## src/rtl/avg_pkg.sv

```systemverilog
// Shared types for the averaged-sample crossing detector.
package avg_pkg;

  localparam int DATA_W = 8;
  localparam int TS_W   = 16;

  typedef enum logic [1:0] {
    LOW       = 2'd0,
    RISE_PEND = 2'd1,
    HIGH      = 2'd2,
    FALL_PEND = 2'd3
  } state_t;

  typedef struct packed {
    logic            rising;
    logic [TS_W-1:0] ts;
  } evt_t;

endpackage

```

## src/rtl/avg_crossing_detector_if.sv

```systemverilog
// Sample input and event output bundle of the crossing detector.
// evt_ts_o and TS_W exist only when AVG_EVT_TIMESTAMP_EN is defined.
interface avg_crossing_detector_if #(
  parameter int DATA_W = avg_pkg::DATA_W
`ifdef AVG_EVT_TIMESTAMP_EN
  , parameter int TS_W = avg_pkg::TS_W
`endif
);
  logic signed [DATA_W-1:0] sample_i;
  logic                     sample_valid_i;
  logic signed [DATA_W-1:0] thr_hi_i;
  logic signed [DATA_W-1:0] thr_lo_i;
  logic                     evt_valid_o;
  logic                     evt_ready_i;
  logic                     evt_rising_o;
  logic                     overflow_o;
  logic                     level_o;
`ifdef AVG_EVT_TIMESTAMP_EN
  logic [TS_W-1:0]          evt_ts_o;
`endif

  modport master (
    output sample_i, sample_valid_i, thr_hi_i, thr_lo_i, evt_ready_i,
    input  evt_valid_o, evt_rising_o, overflow_o, level_o
`ifdef AVG_EVT_TIMESTAMP_EN
    , input evt_ts_o
`endif
  );

  modport slave (
    input  sample_i, sample_valid_i, thr_hi_i, thr_lo_i, evt_ready_i,
    output evt_valid_o, evt_rising_o, overflow_o, level_o
`ifdef AVG_EVT_TIMESTAMP_EN
    , output evt_ts_o
`endif
  );

endinterface

```

## src/rtl/avg_evt_slot.sv

```systemverilog
// One-entry valid/ready event register; a push into a full, stalled slot is
// dropped and raises a sticky overflow flag.
module avg_evt_slot #(
  parameter int PAYLOAD_W = 1
) (
  input  logic                 clk,
  input  logic                 rst,
  input  logic                 push,
  input  logic [PAYLOAD_W-1:0] payload,
  input  logic                 ready,
  output logic                 valid,
  output logic [PAYLOAD_W-1:0] data,
  output logic                 overflow
);

  always_ff @(posedge clk) begin
    if (rst) begin
      valid    <= 1'b0;
      data     <= '0;
      overflow <= 1'b0;
    end else if (push) begin
      // A consumer taking the old entry this cycle frees room for the new one.
      if (!valid || ready) begin
        valid <= 1'b1;
        data  <= payload;
      end else begin
        overflow <= 1'b1;
      end
    end else if (valid && ready) begin
      valid <= 1'b0;
    end
  end

endmodule

```

## src/rtl/avg_crossing_detector.sv

```systemverilog
// Debounced hysteresis crossing detector feeding a one-entry event slot.
// Define AVG_EVT_TIMESTAMP_EN to add a sample-index timestamp to each event.
module avg_crossing_detector #(
  parameter int DATA_W      = avg_pkg::DATA_W,
  parameter int HOLD_CYCLES = 4,
  parameter int TS_W        = avg_pkg::TS_W
) (
  input  logic                    system1000,
  input  logic                    system1000_rst,
  avg_crossing_detector_if.slave  io
);
  import avg_pkg::*;

  // state     | meaning
  // LOW       | committed low, waiting for a sample above thr_hi
  // RISE_PEND | counting consecutive above samples toward a rising commit
  // HIGH      | committed high, waiting for a sample below thr_lo
  // FALL_PEND | counting consecutive below samples toward a falling commit

  localparam int CNT_W = $clog2(HOLD_CYCLES + 1);
  localparam logic [CNT_W-1:0] HOLD_CNT = CNT_W'(HOLD_CYCLES);
  localparam logic [CNT_W-1:0] ONE_CNT  = CNT_W'(1);

  if (HOLD_CYCLES < 1 || TS_W < 1) begin : g_param_check
    $error("avg_crossing_detector: HOLD_CYCLES and TS_W must be >= 1");
  end

  state_t           state;
  logic [CNT_W-1:0] cnt;
  logic [CNT_W-1:0] cnt_inc;
  logic             level;
  logic             above;
  logic             below;
  logic             hit_rise;
  logic             hit_fall;

  assign above   = $signed(io.sample_i) > $signed(io.thr_hi_i);
  assign below   = $signed(io.sample_i) < $signed(io.thr_lo_i);
  assign cnt_inc = (cnt == HOLD_CNT) ? cnt : cnt + ONE_CNT;

  always_comb begin
    hit_rise = 1'b0;
    hit_fall = 1'b0;
    if (io.sample_valid_i) begin
      case (state)
        LOW:       hit_rise = above && (HOLD_CYCLES == 1);
        RISE_PEND: hit_rise = above && (cnt_inc == HOLD_CNT);
        HIGH:      hit_fall = below && (HOLD_CYCLES == 1);
        FALL_PEND: hit_fall = below && (cnt_inc == HOLD_CNT);
        default:   ;
      endcase
    end
  end

  always_ff @(posedge system1000) begin
    if (system1000_rst) begin
      state <= LOW;
      cnt   <= '0;
      level <= 1'b0;
    end else if (io.sample_valid_i) begin
      case (state)
        LOW: begin
          if (hit_rise) begin
            state <= HIGH;
            cnt   <= '0;
            level <= 1'b1;
          end else if (above) begin
            state <= RISE_PEND;
            cnt   <= ONE_CNT;
          end
        end
        RISE_PEND: begin
          if (hit_rise) begin
            state <= HIGH;
            cnt   <= '0;
            level <= 1'b1;
          end else if (above) begin
            cnt <= cnt_inc;
          end else begin
            state <= LOW;
            cnt   <= '0;
          end
        end
        HIGH: begin
          if (hit_fall) begin
            state <= LOW;
            cnt   <= '0;
            level <= 1'b0;
          end else if (below) begin
            state <= FALL_PEND;
            cnt   <= ONE_CNT;
          end
        end
        FALL_PEND: begin
          if (hit_fall) begin
            state <= LOW;
            cnt   <= '0;
            level <= 1'b0;
          end else if (below) begin
            cnt <= cnt_inc;
          end else begin
            state <= HIGH;
            cnt   <= '0;
          end
        end
        default: begin
          state <= LOW;
          cnt   <= '0;
          level <= 1'b0;
        end
      endcase
    end
  end

`ifdef AVG_EVT_TIMESTAMP_EN
  localparam int PAYLOAD_W = 1 + TS_W;
  logic [TS_W-1:0] ts_cnt;

  always_ff @(posedge system1000) begin
    if (system1000_rst) ts_cnt <= '0;
    else if (io.sample_valid_i) ts_cnt <= ts_cnt + TS_W'(1);
  end
`else
  localparam int PAYLOAD_W = 1;
`endif

  logic [PAYLOAD_W-1:0] payload;
  logic [PAYLOAD_W-1:0] slot_data;
  logic                 slot_valid;
  logic                 slot_ovf;

`ifdef AVG_EVT_TIMESTAMP_EN
  assign payload = {hit_rise, ts_cnt};
`else
  assign payload = hit_rise;
`endif

  avg_evt_slot #(
    .PAYLOAD_W (PAYLOAD_W)
  ) u_slot (
    .clk      (system1000),
    .rst      (system1000_rst),
    .push     (hit_rise | hit_fall),
    .payload  (payload),
    .ready    (io.evt_ready_i),
    .valid    (slot_valid),
    .data     (slot_data),
    .overflow (slot_ovf)
  );

  assign io.evt_valid_o  = slot_valid;
  assign io.evt_rising_o = slot_data[PAYLOAD_W-1];
  assign io.overflow_o   = slot_ovf;
  assign io.level_o      = level;
`ifdef AVG_EVT_TIMESTAMP_EN
  assign io.evt_ts_o     = slot_data[TS_W-1:0];
`endif

endmodule

```

## src/flat_wrapper.sv

```systemverilog
// flat-port wrapper written by rule: the top's interface ports become plain ports
module avg_crossing_detector_flat import avg_pkg::*;
#(
  parameter int DATA_W      = avg_pkg::DATA_W,
  parameter int HOLD_CYCLES = 4,
  parameter int TS_W        = avg_pkg::TS_W
)
  (system1000, system1000_rst, io_sample_i, io_sample_valid_i, io_thr_hi_i, io_thr_lo_i, io_evt_ready_i, io_evt_valid_o, io_evt_rising_o, io_overflow_o, io_level_o);
  avg_crossing_detector_if #(.DATA_W(DATA_W)) io_i ();
  input  logic system1000;
  input  logic system1000_rst;
  input wire logic [$bits(io_i.sample_i)-1:0] io_sample_i;
  input wire logic [$bits(io_i.sample_valid_i)-1:0] io_sample_valid_i;
  input wire logic [$bits(io_i.thr_hi_i)-1:0] io_thr_hi_i;
  input wire logic [$bits(io_i.thr_lo_i)-1:0] io_thr_lo_i;
  input wire logic [$bits(io_i.evt_ready_i)-1:0] io_evt_ready_i;
  output wire logic [$bits(io_i.evt_valid_o)-1:0] io_evt_valid_o;
  output wire logic [$bits(io_i.evt_rising_o)-1:0] io_evt_rising_o;
  output wire logic [$bits(io_i.overflow_o)-1:0] io_overflow_o;
  output wire logic [$bits(io_i.level_o)-1:0] io_level_o;
  assign io_i.sample_i = io_sample_i;
  assign io_i.sample_valid_i = io_sample_valid_i;
  assign io_i.thr_hi_i = io_thr_hi_i;
  assign io_i.thr_lo_i = io_thr_lo_i;
  assign io_i.evt_ready_i = io_evt_ready_i;
  assign io_evt_valid_o = io_i.evt_valid_o;
  assign io_evt_rising_o = io_i.evt_rising_o;
  assign io_overflow_o = io_i.overflow_o;
  assign io_level_o = io_i.level_o;
  avg_crossing_detector #(.DATA_W(DATA_W), .HOLD_CYCLES(HOLD_CYCLES), .TS_W(TS_W)) u_core (.system1000(system1000), .system1000_rst(system1000_rst), .io(io_i));
endmodule
```

## config.mk

```make
export PLATFORM = ihp-sg13g2
export DESIGN_NAME = avg_crossing_detector_flat
export DESIGN_NICKNAME = d
export VERILOG_FILES = /design/src/rtl/avg_pkg.sv /design/src/rtl/avg_crossing_detector_if.sv /design/src/rtl/avg_evt_slot.sv /design/src/rtl/avg_crossing_detector.sv /design/src/flat_wrapper.sv
export SDC_FILE = /design/constraint.sdc
export NUM_CORES = 1
export LEC_CHECK = 0
export ABC_AREA = 0
export BUFFER_PORTS_ARGS = -buffer_cell sg13g2_buf_2
export CAP_MARGIN = 20
export CORE_AREA = 24 24 87 90
export DETAILED_ROUTE_END_ITERATION = 10
export DIE_AREA = 0 0 111 114
export SLEW_MARGIN = 15
export SYNTH_ARGS = -nofsm -noshare
export SYNTH_HDL_FRONTEND = slang
export SYNTH_HIERARCHICAL = 1
export SYNTH_SLANG_ARGS = --single-unit
```

## constraint.sdc

```tcl
create_clock -name system1000 -period 1.15 [get_ports system1000]
set_input_delay 0.0575 -clock system1000 [delete_from_list [all_inputs] [get_ports system1000]]
set_output_delay 0.0575 -clock system1000 [all_outputs]
set_load 0.01 [all_outputs]
```

# Word-level counts from Yosys, hierarchy flattened
# Index checks and enable logic that the tools add are counted.
# classes
addsub,1
magnitude_cmp,2
n_eq_ne,12
n_mux,29
bitwise,2
n_reduce_logical,15
# op_table
operator,count
2-to-1 mux 3 bit,9
2-to-1 mux 2 bit,8
one-hot mux 3 bit (4 select lines),1
2-to-1 mux 1 bit,9
> comparator 8 bit,1
< comparator 8 bit,1
one-hot mux 2 bit (4 select lines),1
equality test 3 bit (second input constant),2
!= test 2 x 1 -> 1 bit (second input constant),3
!= test 3 x 1 -> 1 bit (second input constant),2
!= test 3 bit (second input constant),2
AND reduction 2 bit,3
AND reduction 3 bit,2
AND reduction 5 bit,1
equality test 2 bit (second input constant),2
OR reduction 2 bit,2
adder 3 x 1 -> 3 bit (second input constant),1
logical AND 1 bit,3
equality test 2 x 1 -> 1 bit (second input constant),1
logical NOT 2 bit,1
one-hot mux 1 bit (2 select lines),1
nonzero test 2 bit,1
logical NOT 1 bit,1
logical OR 1 bit,1
other kinds (2),2
# totals
register_bits,9
in_bits,28
output_inout_bits,4
wordCells,67

# Longest topological paths before layout
# Gate-level depths: netlist (run 1).
# logic_depth
word_depth,9
mapped_depth,10
mapped_depth_nobuf,10

# Modules after synthesis
# Netlist (run 1), hierarchy kept.
# modules_own_cells
module,n_inst,cells_each,area_per_inst_um2,seq_area_each_um2
avg_crossing_detector,1,91,1090.3,293.9
avg_evt_slot,1,13,234.1,147.0

# Least setup slack after synthesis (run 1)
# Ideal clock, no wire load.
# synth_timing
kind,reg-to-reg
startpoint,reg u_core.state[1]
endpoint,reg u_core.u_slot.data
setup_ns,0.123
arrival_ns,0.989
required_time_ns,1.027
setup_slack_ns,0.038
path_stages_with_launch,10
n_path_buf,0
period_less_slack_ns,1.112
cell_sequence,dfrbpq_1 inv_1 or4_1 or3_1 nand4_1 nand2b_1 inv_1 inv_1 o21ai_1 a21oi_1
# synth_via
elab_chain_len,5
word_cells_on_any_way,8
cone_classes,eq/ne: 2; mux: 4; bitwise: 1; reduce/logical: 1
# synth_lines
item,line,text
from (decl),avg_crossing_detector.sv:28,state_t state;
from (signal assigned),avg_crossing_detector.sv:57,state <= LOW;
from (signal assigned),avg_crossing_detector.sv:64,state <= HIGH;
from (signal assigned),avg_crossing_detector.sv:68,state <= RISE_PEND;
equality test 2 x 1 -> 1 bit / equality test 2 bit (equally long branches),avg_crossing_detector.sv:45,case (state)
2-to-1 mux 1 bit,avg_crossing_detector.sv:45,
2-to-1 mux 1 bit,avg_crossing_detector.sv:44,if (io.sample_valid_i) begin
bitwise OR 1 bit,avg_crossing_detector.sv:143,".push (hit_rise | hit_fall),"
AND reduction 2 bit (no line),-,
to (signal assigned),avg_evt_slot.sv:25,data <= payload;
to (decl),avg_evt_slot.sv:12,"output logic [PAYLOAD_W-1:0] data,"
# Parallel ways exist; a longest one is shown, timed or not.
# A chain may end at the register's enable or synchronous reset.

# Worst setup path in the final report (run 1)
# Ends and elaborated chain as after synthesis.

==> reports/qor.csv, run 1 <==
stage,metric,value,unit
clock_tree,clock input transition at the sequential cells of the worst setup and hold paths,0.07,ns
yosys,simple-gate share of the synthesized area,30.1,%
route,number of detailed-route iterations in the first pass,4,
cells_and_area,fraction of layout cells with a size suffix above 1,28.8,%
yosys,sequential area share after synthesis,33.3,%
sta,RSZ-0062 raised after global routing,true,
die,chip width,111,µm
yosys,Synth Instances,104,
critical_path,delay of the slowest cell on the worst path,0.21,ns
die,row count,16,
placed_design,Placed Instances,149,
yosys,"Avg Cell Area, Syn",12.7,µm²
critical_path,Critical Path Slowest Stage Cell,dfrbpq_1,
cells_and_area,"commonest cells after routing, fill and taps aside","34 x buf_2, 14 x nand2b_1, 13 x inv_1",
clock_tree,Clock Root Buffer,buf_2,
critical_path,CP arrival,1.14,ns
critical_path,Worst setup SP type,flop,
pwr,Sw Pwr,141,µW
route,Starting DRT DRC Count,64,
cells_and_area,Seq. cell area,445,µm²
sta,slew margin rel.,93.2,%
yosys,Mapped Area,1320,µm²
grt,gr usage total,3.51,%
route,DR vias,809,
pwr,Flop pwr share,62.7,%
placed_design,pre-CTS WS,0.0127,ns
sta,Achievable Freq,0.905,GHz
yosys,synth warn,5,
critical_path,Crit. End Element,flop,
placed_design,DP Wirelength,2.69,mm
die,core area,3800,µm²
sta,setup TNS,0,ns
pwr,P per Cell Area,387,nW/µm²
sta,Clock Skew,0.00643,ns
pwr,Gate power share,18.6,%
clock_tree,clock sinks,9,
clock_tree,"Clk Latency, worst-skew pair",0.16,ns
yosys,Netlist cell types,22,
pwr,Static Leak,133,nW
sta,Final Hold Viols,0,
flow_run,max-cap violations,0,
cells_and_area,Filler Cells Inserted,249,
route,vias per cell,5.19,
min_path,Hold WC Path Type,primary input to flop,
sta,Setup-failing EPs final,0,
sta,final worst path period share,96.1,%
sta,max-fanout violation count,0,
route,# DRC,0,
yosys,XOR/XNOR Fraction of Synth Area,0,%
pwr,clock network fraction of total power,18.8,%
clock_tree,TritonCTS clock tree,built,
yosys,Seq cells post-synth,9,
yosys,Yosys top cell by area,dfrbpq_1,
cells_and_area,Area Growth Syn to Fin,35.1,%
grt,total global routing overflow,0,
clock_tree,CTS Buf Count,3,
cells_and_area,"Core Util, Final",47.0,%
route,Total Wirelength,3.17,mm
grt,vias in the first global route,765,
outcome,status,"complete, no violations",
route,top layer in use,Metal4,
die,die area,12700,µm²
critical_path,maximum fanout along the worst path,2,
pwr,Pint,552,µW
die,chip height,114,µm
critical_path,Worst Path Buf+Inv,3,
grt,initial antenna violation count,0,
sta,Final Slew Violations,0,
critical_path,"delay-heaviest family, CP",simple AND/OR/NAND/NOR gates,
yosys,synth top area cells,"dfrbpq_1 33%, nand2b_1 9.6%, o21ai_1 6.9%",
yosys,complex-gate fraction of the synthesized area,24.9,%
placed_design,I/O Buffers,31,
yosys,main combinational cell family by area after synthesis,simple AND/OR/NAND/NOR gates,
clock_tree,H-tree level count,1,
route,post-route ant nets,0,
grt,largest net degree at the start of global routing,8,
yosys,post-synthesis mux area share,4.11,%
yosys,top-area cell type share of the netlist area,33.3,%
die,number of I/O pins,32,
die,initial core utilization,34.8,%
critical_path,Crit Path Class,flop to flop,
cells_and_area,Layout Nets,185,
pwr,power after layout,693,µW
pwr,VDD IR max,2.02,mV
pwr,Net Sw Frac,20.3,%
critical_path,worst-path cell chain,"inv_2, or4_1, or3_1, nand4_1, nand2b_1, inv_1, buf_1, nand3_1, a21oi_1",
clock_tree,CTS Buffer Depth,2,
cells_and_area,"commonest non-fill, non-tap cell in the layout",buf_2,
cells_and_area,area of the multi-input gates,797,µm²
placed_design,routability cong.,0.534,
cells_and_area,number of diodes,0,
route,wl on Metal2,1.87,mm
route,wire per inst,20.3,µm
die,Tap Cells,0,
grt,first-pass GRT wire length,4.94,mm
cells_and_area,Final Instance Count excl. Fillers,156,
critical_path,Critical Path RT,1.18,ns
sta,worst-margin pin slew,0.172,ns
sta,final setup margin,0.0452,ns
route,Metal3 routed WL,1.24,mm
route,DR WL Metal4,60,µm
sta,Final min period,1.10,ns
yosys,"Primary FF master, synth",dfrbpq_1,
-- routing by layer --
metal,up-vias,GRT usage (%)
Metal1,460,-
Metal2,335,9.72
Metal3,14,4.97
Metal4,0,0
Metal5,-,0
-- cells by family (layout without fill, tap and decap cells) --
| group | count (synthesis) | in the layout |
|---|---|---|
| compound gates | 31 | 31 |
| buf+inv | 15 | 60 |
| flops | 9 | 9 |
| mux | 3 | 3 |
| other cells | 2 | 9 |
| simple gates | 44 | 44 |
-- repair_timing --
item / CTS / global route
setup buffers: 0 / 2
setup endpoints to repair: 0 / 8
hold buffers: 0 / 1
gates resized for setup: 0 / 6
endpoints found under the hold margin: 0 / 1
-- power by group through the flow --
stage	clock network (mW)	logic [mW]	registers (mW)
global placement	0	0.117	0.441
global route	0.149	0.143	0.434
CTS	0.136	0.121	0.432
floorplan	0	0.0667	0.439
detailed placement	0	0.120	0.441
finish	0.130	0.129	0.434
-- worst paths after layout --
check / endpoint / depth (start not counted) / from / slack [ns]
worst max-delay path: u_core/u_slot/data / 9 / u_core/state[1] / 0.05
worst min-delay path: u_core/cnt[2] / 2 / io_sample_valid_i / 0.07
worst max register to register: u_core/u_slot/data / 9 / u_core/state[1] / 0.05
worst min register to register: u_core/u_slot/overflow / 2 / u_core/u_slot/overflow / 0.29
-- sequential cells by signal, summed over array words and instances, names as in the netlist --
name,count
u_core/state,2
u_core/u_slot/data,1
u_core/io.level_o,1
u_core/u_slot/overflow,1
u_core/u_slot/valid,1
u_core/cnt,3
-- cell type report --
cell class                      instances  share of cell area (%)
Clock buffer                            3                    1.52
Multi-Input combinational cell         78                    44.5
Tie cell                                9                    3.65
Inverter                               15                    4.87
Clock inverter                          1                   0.304
Timing Repair Buffer                   41                    20.3
Sequential cell                         9                    24.8
-- synth_stat cells, types with 2 or more instances --
master and instances:
nor2b_1 6, inv_2 2, nand3b_1 3, mux2_1 3
tiehi 2, o21ai_1 10, nand3_1 2, inv_1 13
nand2_1 8, a22oi_1 4, nand2b_1 14, dfrbpq_1 9
a221oi_1 5, nor2_1 6, a21oi_1 9, a21oi_2 2
-- through the flow --
step	area, µm²	hold slack (ns)
finish	1790	0.0745
global route	1790	0.0607
CTS	1740	0.0112
detailed placement	1710	0.191
global placement	1710	0.188
floorplan	1380	0.107
-- worst reg2reg max path, stage by stage, from the launching register on --
cell,delay [ns]
dfrbpq_1,0.21
inv_2,0.04
or4_1,0.16
or3_1,0.15
nand4_1,0.06
nand2b_1,0.08
inv_1,0.05
buf_1,0.08
nand3_1,0.09
a21oi_1,0.08
Power figures use the tool's default switching activity.
==> run 2, diff against run 1 <==
- ABC_AREA: 0 -> 1
==> run 2 against run 1 <==
  * Flip-flop and latch count stayed put
  * Critical path depth is 2 higher
  * Combinational power is 19% higher
  * Fmax is 2.1% lower
  * Global-route usage hardly changed
  * Clock power hardly changed
  * Cell area is 7.5% higher
  * Final cell count is 12% higher
  * Area after synthesis is 12% higher
  * Non-clock buffer count is 1 lower
  * Largest cell class unchanged
==> reports/qor.csv, run 2 <==
stage,metric,value,unit
grt,initial antenna violation count,0,
sta,Final Hold Viols,0,
route,vias per cell,5.07,
cells_and_area,Seq. cell area,445,µm²
critical_path,crit-path most repeated cell,nor2_2,
sta,RSZ-0062 raised after global routing,true,
cells_and_area,"commonest non-fill, non-tap cell in the layout",buf_2,
clock_tree,TritonCTS clock tree,built,
yosys,most frequent cell after synthesis,nand2_2,
placed_design,routability cong.,0.532,
cells_and_area,max FFs per register,3,
pwr,P per Cell Area,377,nW/µm²
route,wl on Metal2,1.66,mm
die,chip height,114,µm
yosys,"Primary FF master, synth",dfrbpq_1,
critical_path,Worst Path Buf+Inv,1,
critical_path,Reg2Reg Launch Point,u_core/cnt[1],
critical_path,Crit Path Class,flop to flop,
route,post-route ant nets,0,
cells_and_area,fraction of layout cells with a size suffix above 1,44.6,%
grt,total global routing overflow,0,
clock_tree,"Clk Latency, worst-skew pair",0.16,ns
yosys,synth warn,5,
cells_and_area,number of diodes,0,
yosys,simple-gate share of the synthesized area,44.9,%
route,Starting DRT DRC Count,35,
placed_design,pre-CTS WS,0.00621,ns
critical_path,Critical Path RT,1.19,ns
route,DR WL Metal4,81,µm
sta,max-fanout violation count,0,
placed_design,I/O Buffers,31,
grt,gr usage total,3.48,%
grt,vias in the first global route,846,
cells_and_area,Largest regs,"u_core/cnt x3, u_core/state x2",
outcome,status,"complete, no violations",
placed_design,DP Wirelength,2.81,mm
sta,hold_ws,0.0750,ns
route,number of detailed-route iterations in the first pass,4,
critical_path,worst-path cell chain,"nor2_2, nand2_1, o21ai_1, nand2_1, nor2_2, nand2_2, nor2_2, or2_2, buf_1, nor2_2, nor3_2",
yosys,synth cell count leaders,"21 x nand2_2, 19 x inv_1, 17 x nand2_1",
pwr,Static Leak,123,nW
cells_and_area,Layout Nets,204,
yosys,Yosys top cell by area,dfrbpq_1,
yosys,Synth Instances,124,
critical_path,maximum fanout along the worst path,4,
critical_path,Worst Setup SP,u_core/cnt[1],
min_path,Hold WC Path Type,primary input to flop,
sta,slew margin rel.,95.3,%
cells_and_area,area of the multi-input gates,871,µm²
clock_tree,clock input transition at the sequential cells of the worst setup and hold paths,0.06,ns
yosys,post-synthesis mux area share,0,%
yosys,XOR/XNOR Fraction of Synth Area,0.978,%
clock_tree,H-tree level count,1,
yosys,Mapped Area,1480,µm²
sta,Clock Skew,0.00339,ns
critical_path,Crit. End Element,flop,
critical_path,"delay-heaviest family, CP",simple AND/OR/NAND/NOR gates,
die,initial core utilization,39.0,%
die,number of I/O pins,32,
route,Metal3 routed WL,1.58,mm
yosys,Seq cells post-synth,9,
clock_tree,CTS Buffer Depth,2,
route,DR vias,888,
die,core area,3800,µm²
critical_path,Worst setup SP type,flop,
yosys,main combinational cell family by area after synthesis,simple AND/OR/NAND/NOR gates,
min_path,Worst Hold Launch,system1000_rst,
clock_tree,Clock Root Buffer,buf_2,
clock_tree,clock sinks,9,
yosys,top-area cell type share of the netlist area,29.7,%
sta,final worst path period share,98.2,%
critical_path,Critical Path Slowest Stage Cell,dfrbpq_2,
yosys,"Avg Cell Area, Syn",12.0,µm²
cells_and_area,Area Growth Syn to Fin,29.6,%
yosys,sequential area share after synthesis,29.7,%
critical_path,CP arrival,1.17,ns
critical_path,delay of the slowest cell on the worst path,0.22,ns
die,chip width,111,µm
grt,largest net degree at the start of global routing,9,
route,wire per inst,19.0,µm
sta,Final Slew Violations,0,
yosys,synth top area cells,"dfrbpq_1 30%, nand2_2 15%, nand2_1 8.3%",
die,Tap Cells,0,
pwr,VDD IR max,2.63,mV
die,row count,16,
yosys,complex-gate fraction of the synthesized area,12.6,%
flow_run,max-cap violations,0,
sta,worst-margin pin slew,0.118,ns
route,Total Wirelength,3.33,mm
sta,Achievable Freq,0.886,GHz
clock_tree,Post-CTS Hold Fix Bufs,0,
sta,Final min period,1.13,ns
cells_and_area,Filler Cells Inserted,254,
cells_and_area,register bank with the most flops,u_core/cnt,
yosys,Netlist cell types,22,
pwr,power after layout,724,µW
sta,Setup-failing EPs final,0,
cells_and_area,"commonest cells after routing, fill and taps aside","34 x buf_2, 21 x nand2_2, 19 x inv_1",
clock_tree,CTS Buf Count,3,
sta,final setup margin,0.0209,ns
route,# DRC,0,
grt,first-pass GRT wire length,4.94,mm
die,die area,12700,µm²
-- run 2: changes by cell type in the layout (fill, tap and decap cells not counted), sizes merged, moves of 5 or more --
cell | previous run | this run
o21ai | 10 | 4
inv | 16 | 25
nand2 | 8 | 38
nor2 | 6 | 14
a221oi | 5 | 0
nand2b | 14 | 6
-- run 2: path summary, 6_finish.rpt --
| kind | to | slack, ns | depth (start not counted) |
|---|---|---|---|
| min reg2reg | u_core/u_slot/overflow | 0.30 | 2 |
| max | u_core/io.level_o | 0.02 | 11 |
| min | u_core/cnt[0] | 0.08 | 2 |
| max reg2reg | u_core/io.level_o | 0.02 | 11 |
-- run 2: worst reg2reg max path, stage by stage, from the launching register on --
cell	delay (ns)
dfrbpq_2	0.22
nor2_2	0.06
nand2_1	0.05
o21ai_1	0.04
nand2_1	0.10
nor2_2	0.10
nand2_2	0.07
nor2_2	0.06
or2_2	0.11
buf_1	0.09
nor2_2	0.03
nor3_2	0.06
-- run 2: power breakdown --
group / switching [mW] / internal [mW]
Sequential: 0.00618 / 0.433
Combinational: 0.0839 / 0.0688
Clock: 0.0776 / 0.0547
Total: 0.168 / 0.556
-- run 2: per-stage QoR --
| step | setup TNS [ns] | area, µm² | instances | util, % |
|---|---|---|---|---|
| floorplan | 0 | 1530 | 131 | - |
| global placement | 0 | 1850 | 167 | 48.7 |
| detailed placement | 0 | 1850 | 167 | 48.7 |
| CTS | 0 | 1890 | 171 | 49.6 |
| global route | -0.106 | 1920 | 175 | 50.6 |
| finish | 0 | 1920 | 175 | 50.6 |
-- run 2: routing by layer --
metal | track usage, % | vias up | part of all wire, %
Metal1 | - | 487 | -
Metal4 | 0 | 0 | 2.4
Metal3 | 5.77 | 18 | 48
Metal2 | 8.52 | 383 | 50
Metal5 | 0 | - | 0
-- run 2: repair_timing --
action,CTS,global route
gates resized for setup,0,4
endpoints found under the setup margin,0,4
setup buffers,0,4
-- run 2: cell families after synthesis --
group	after synthesis
simple gates	69
buf+inv	24
compound gates	19
flops	9
other cells	2
xor+xnor	1
-- run 2: layout make-up --
type	count	area share (%)
Multi-Input combinational cell	89	45.3
Tie cell	9	3.40
Timing Repair Buffer	40	18.0
Clock buffer	3	1.42
Inverter	24	8.49
Sequential cell	9	23.1
Clock inverter	1	0.283
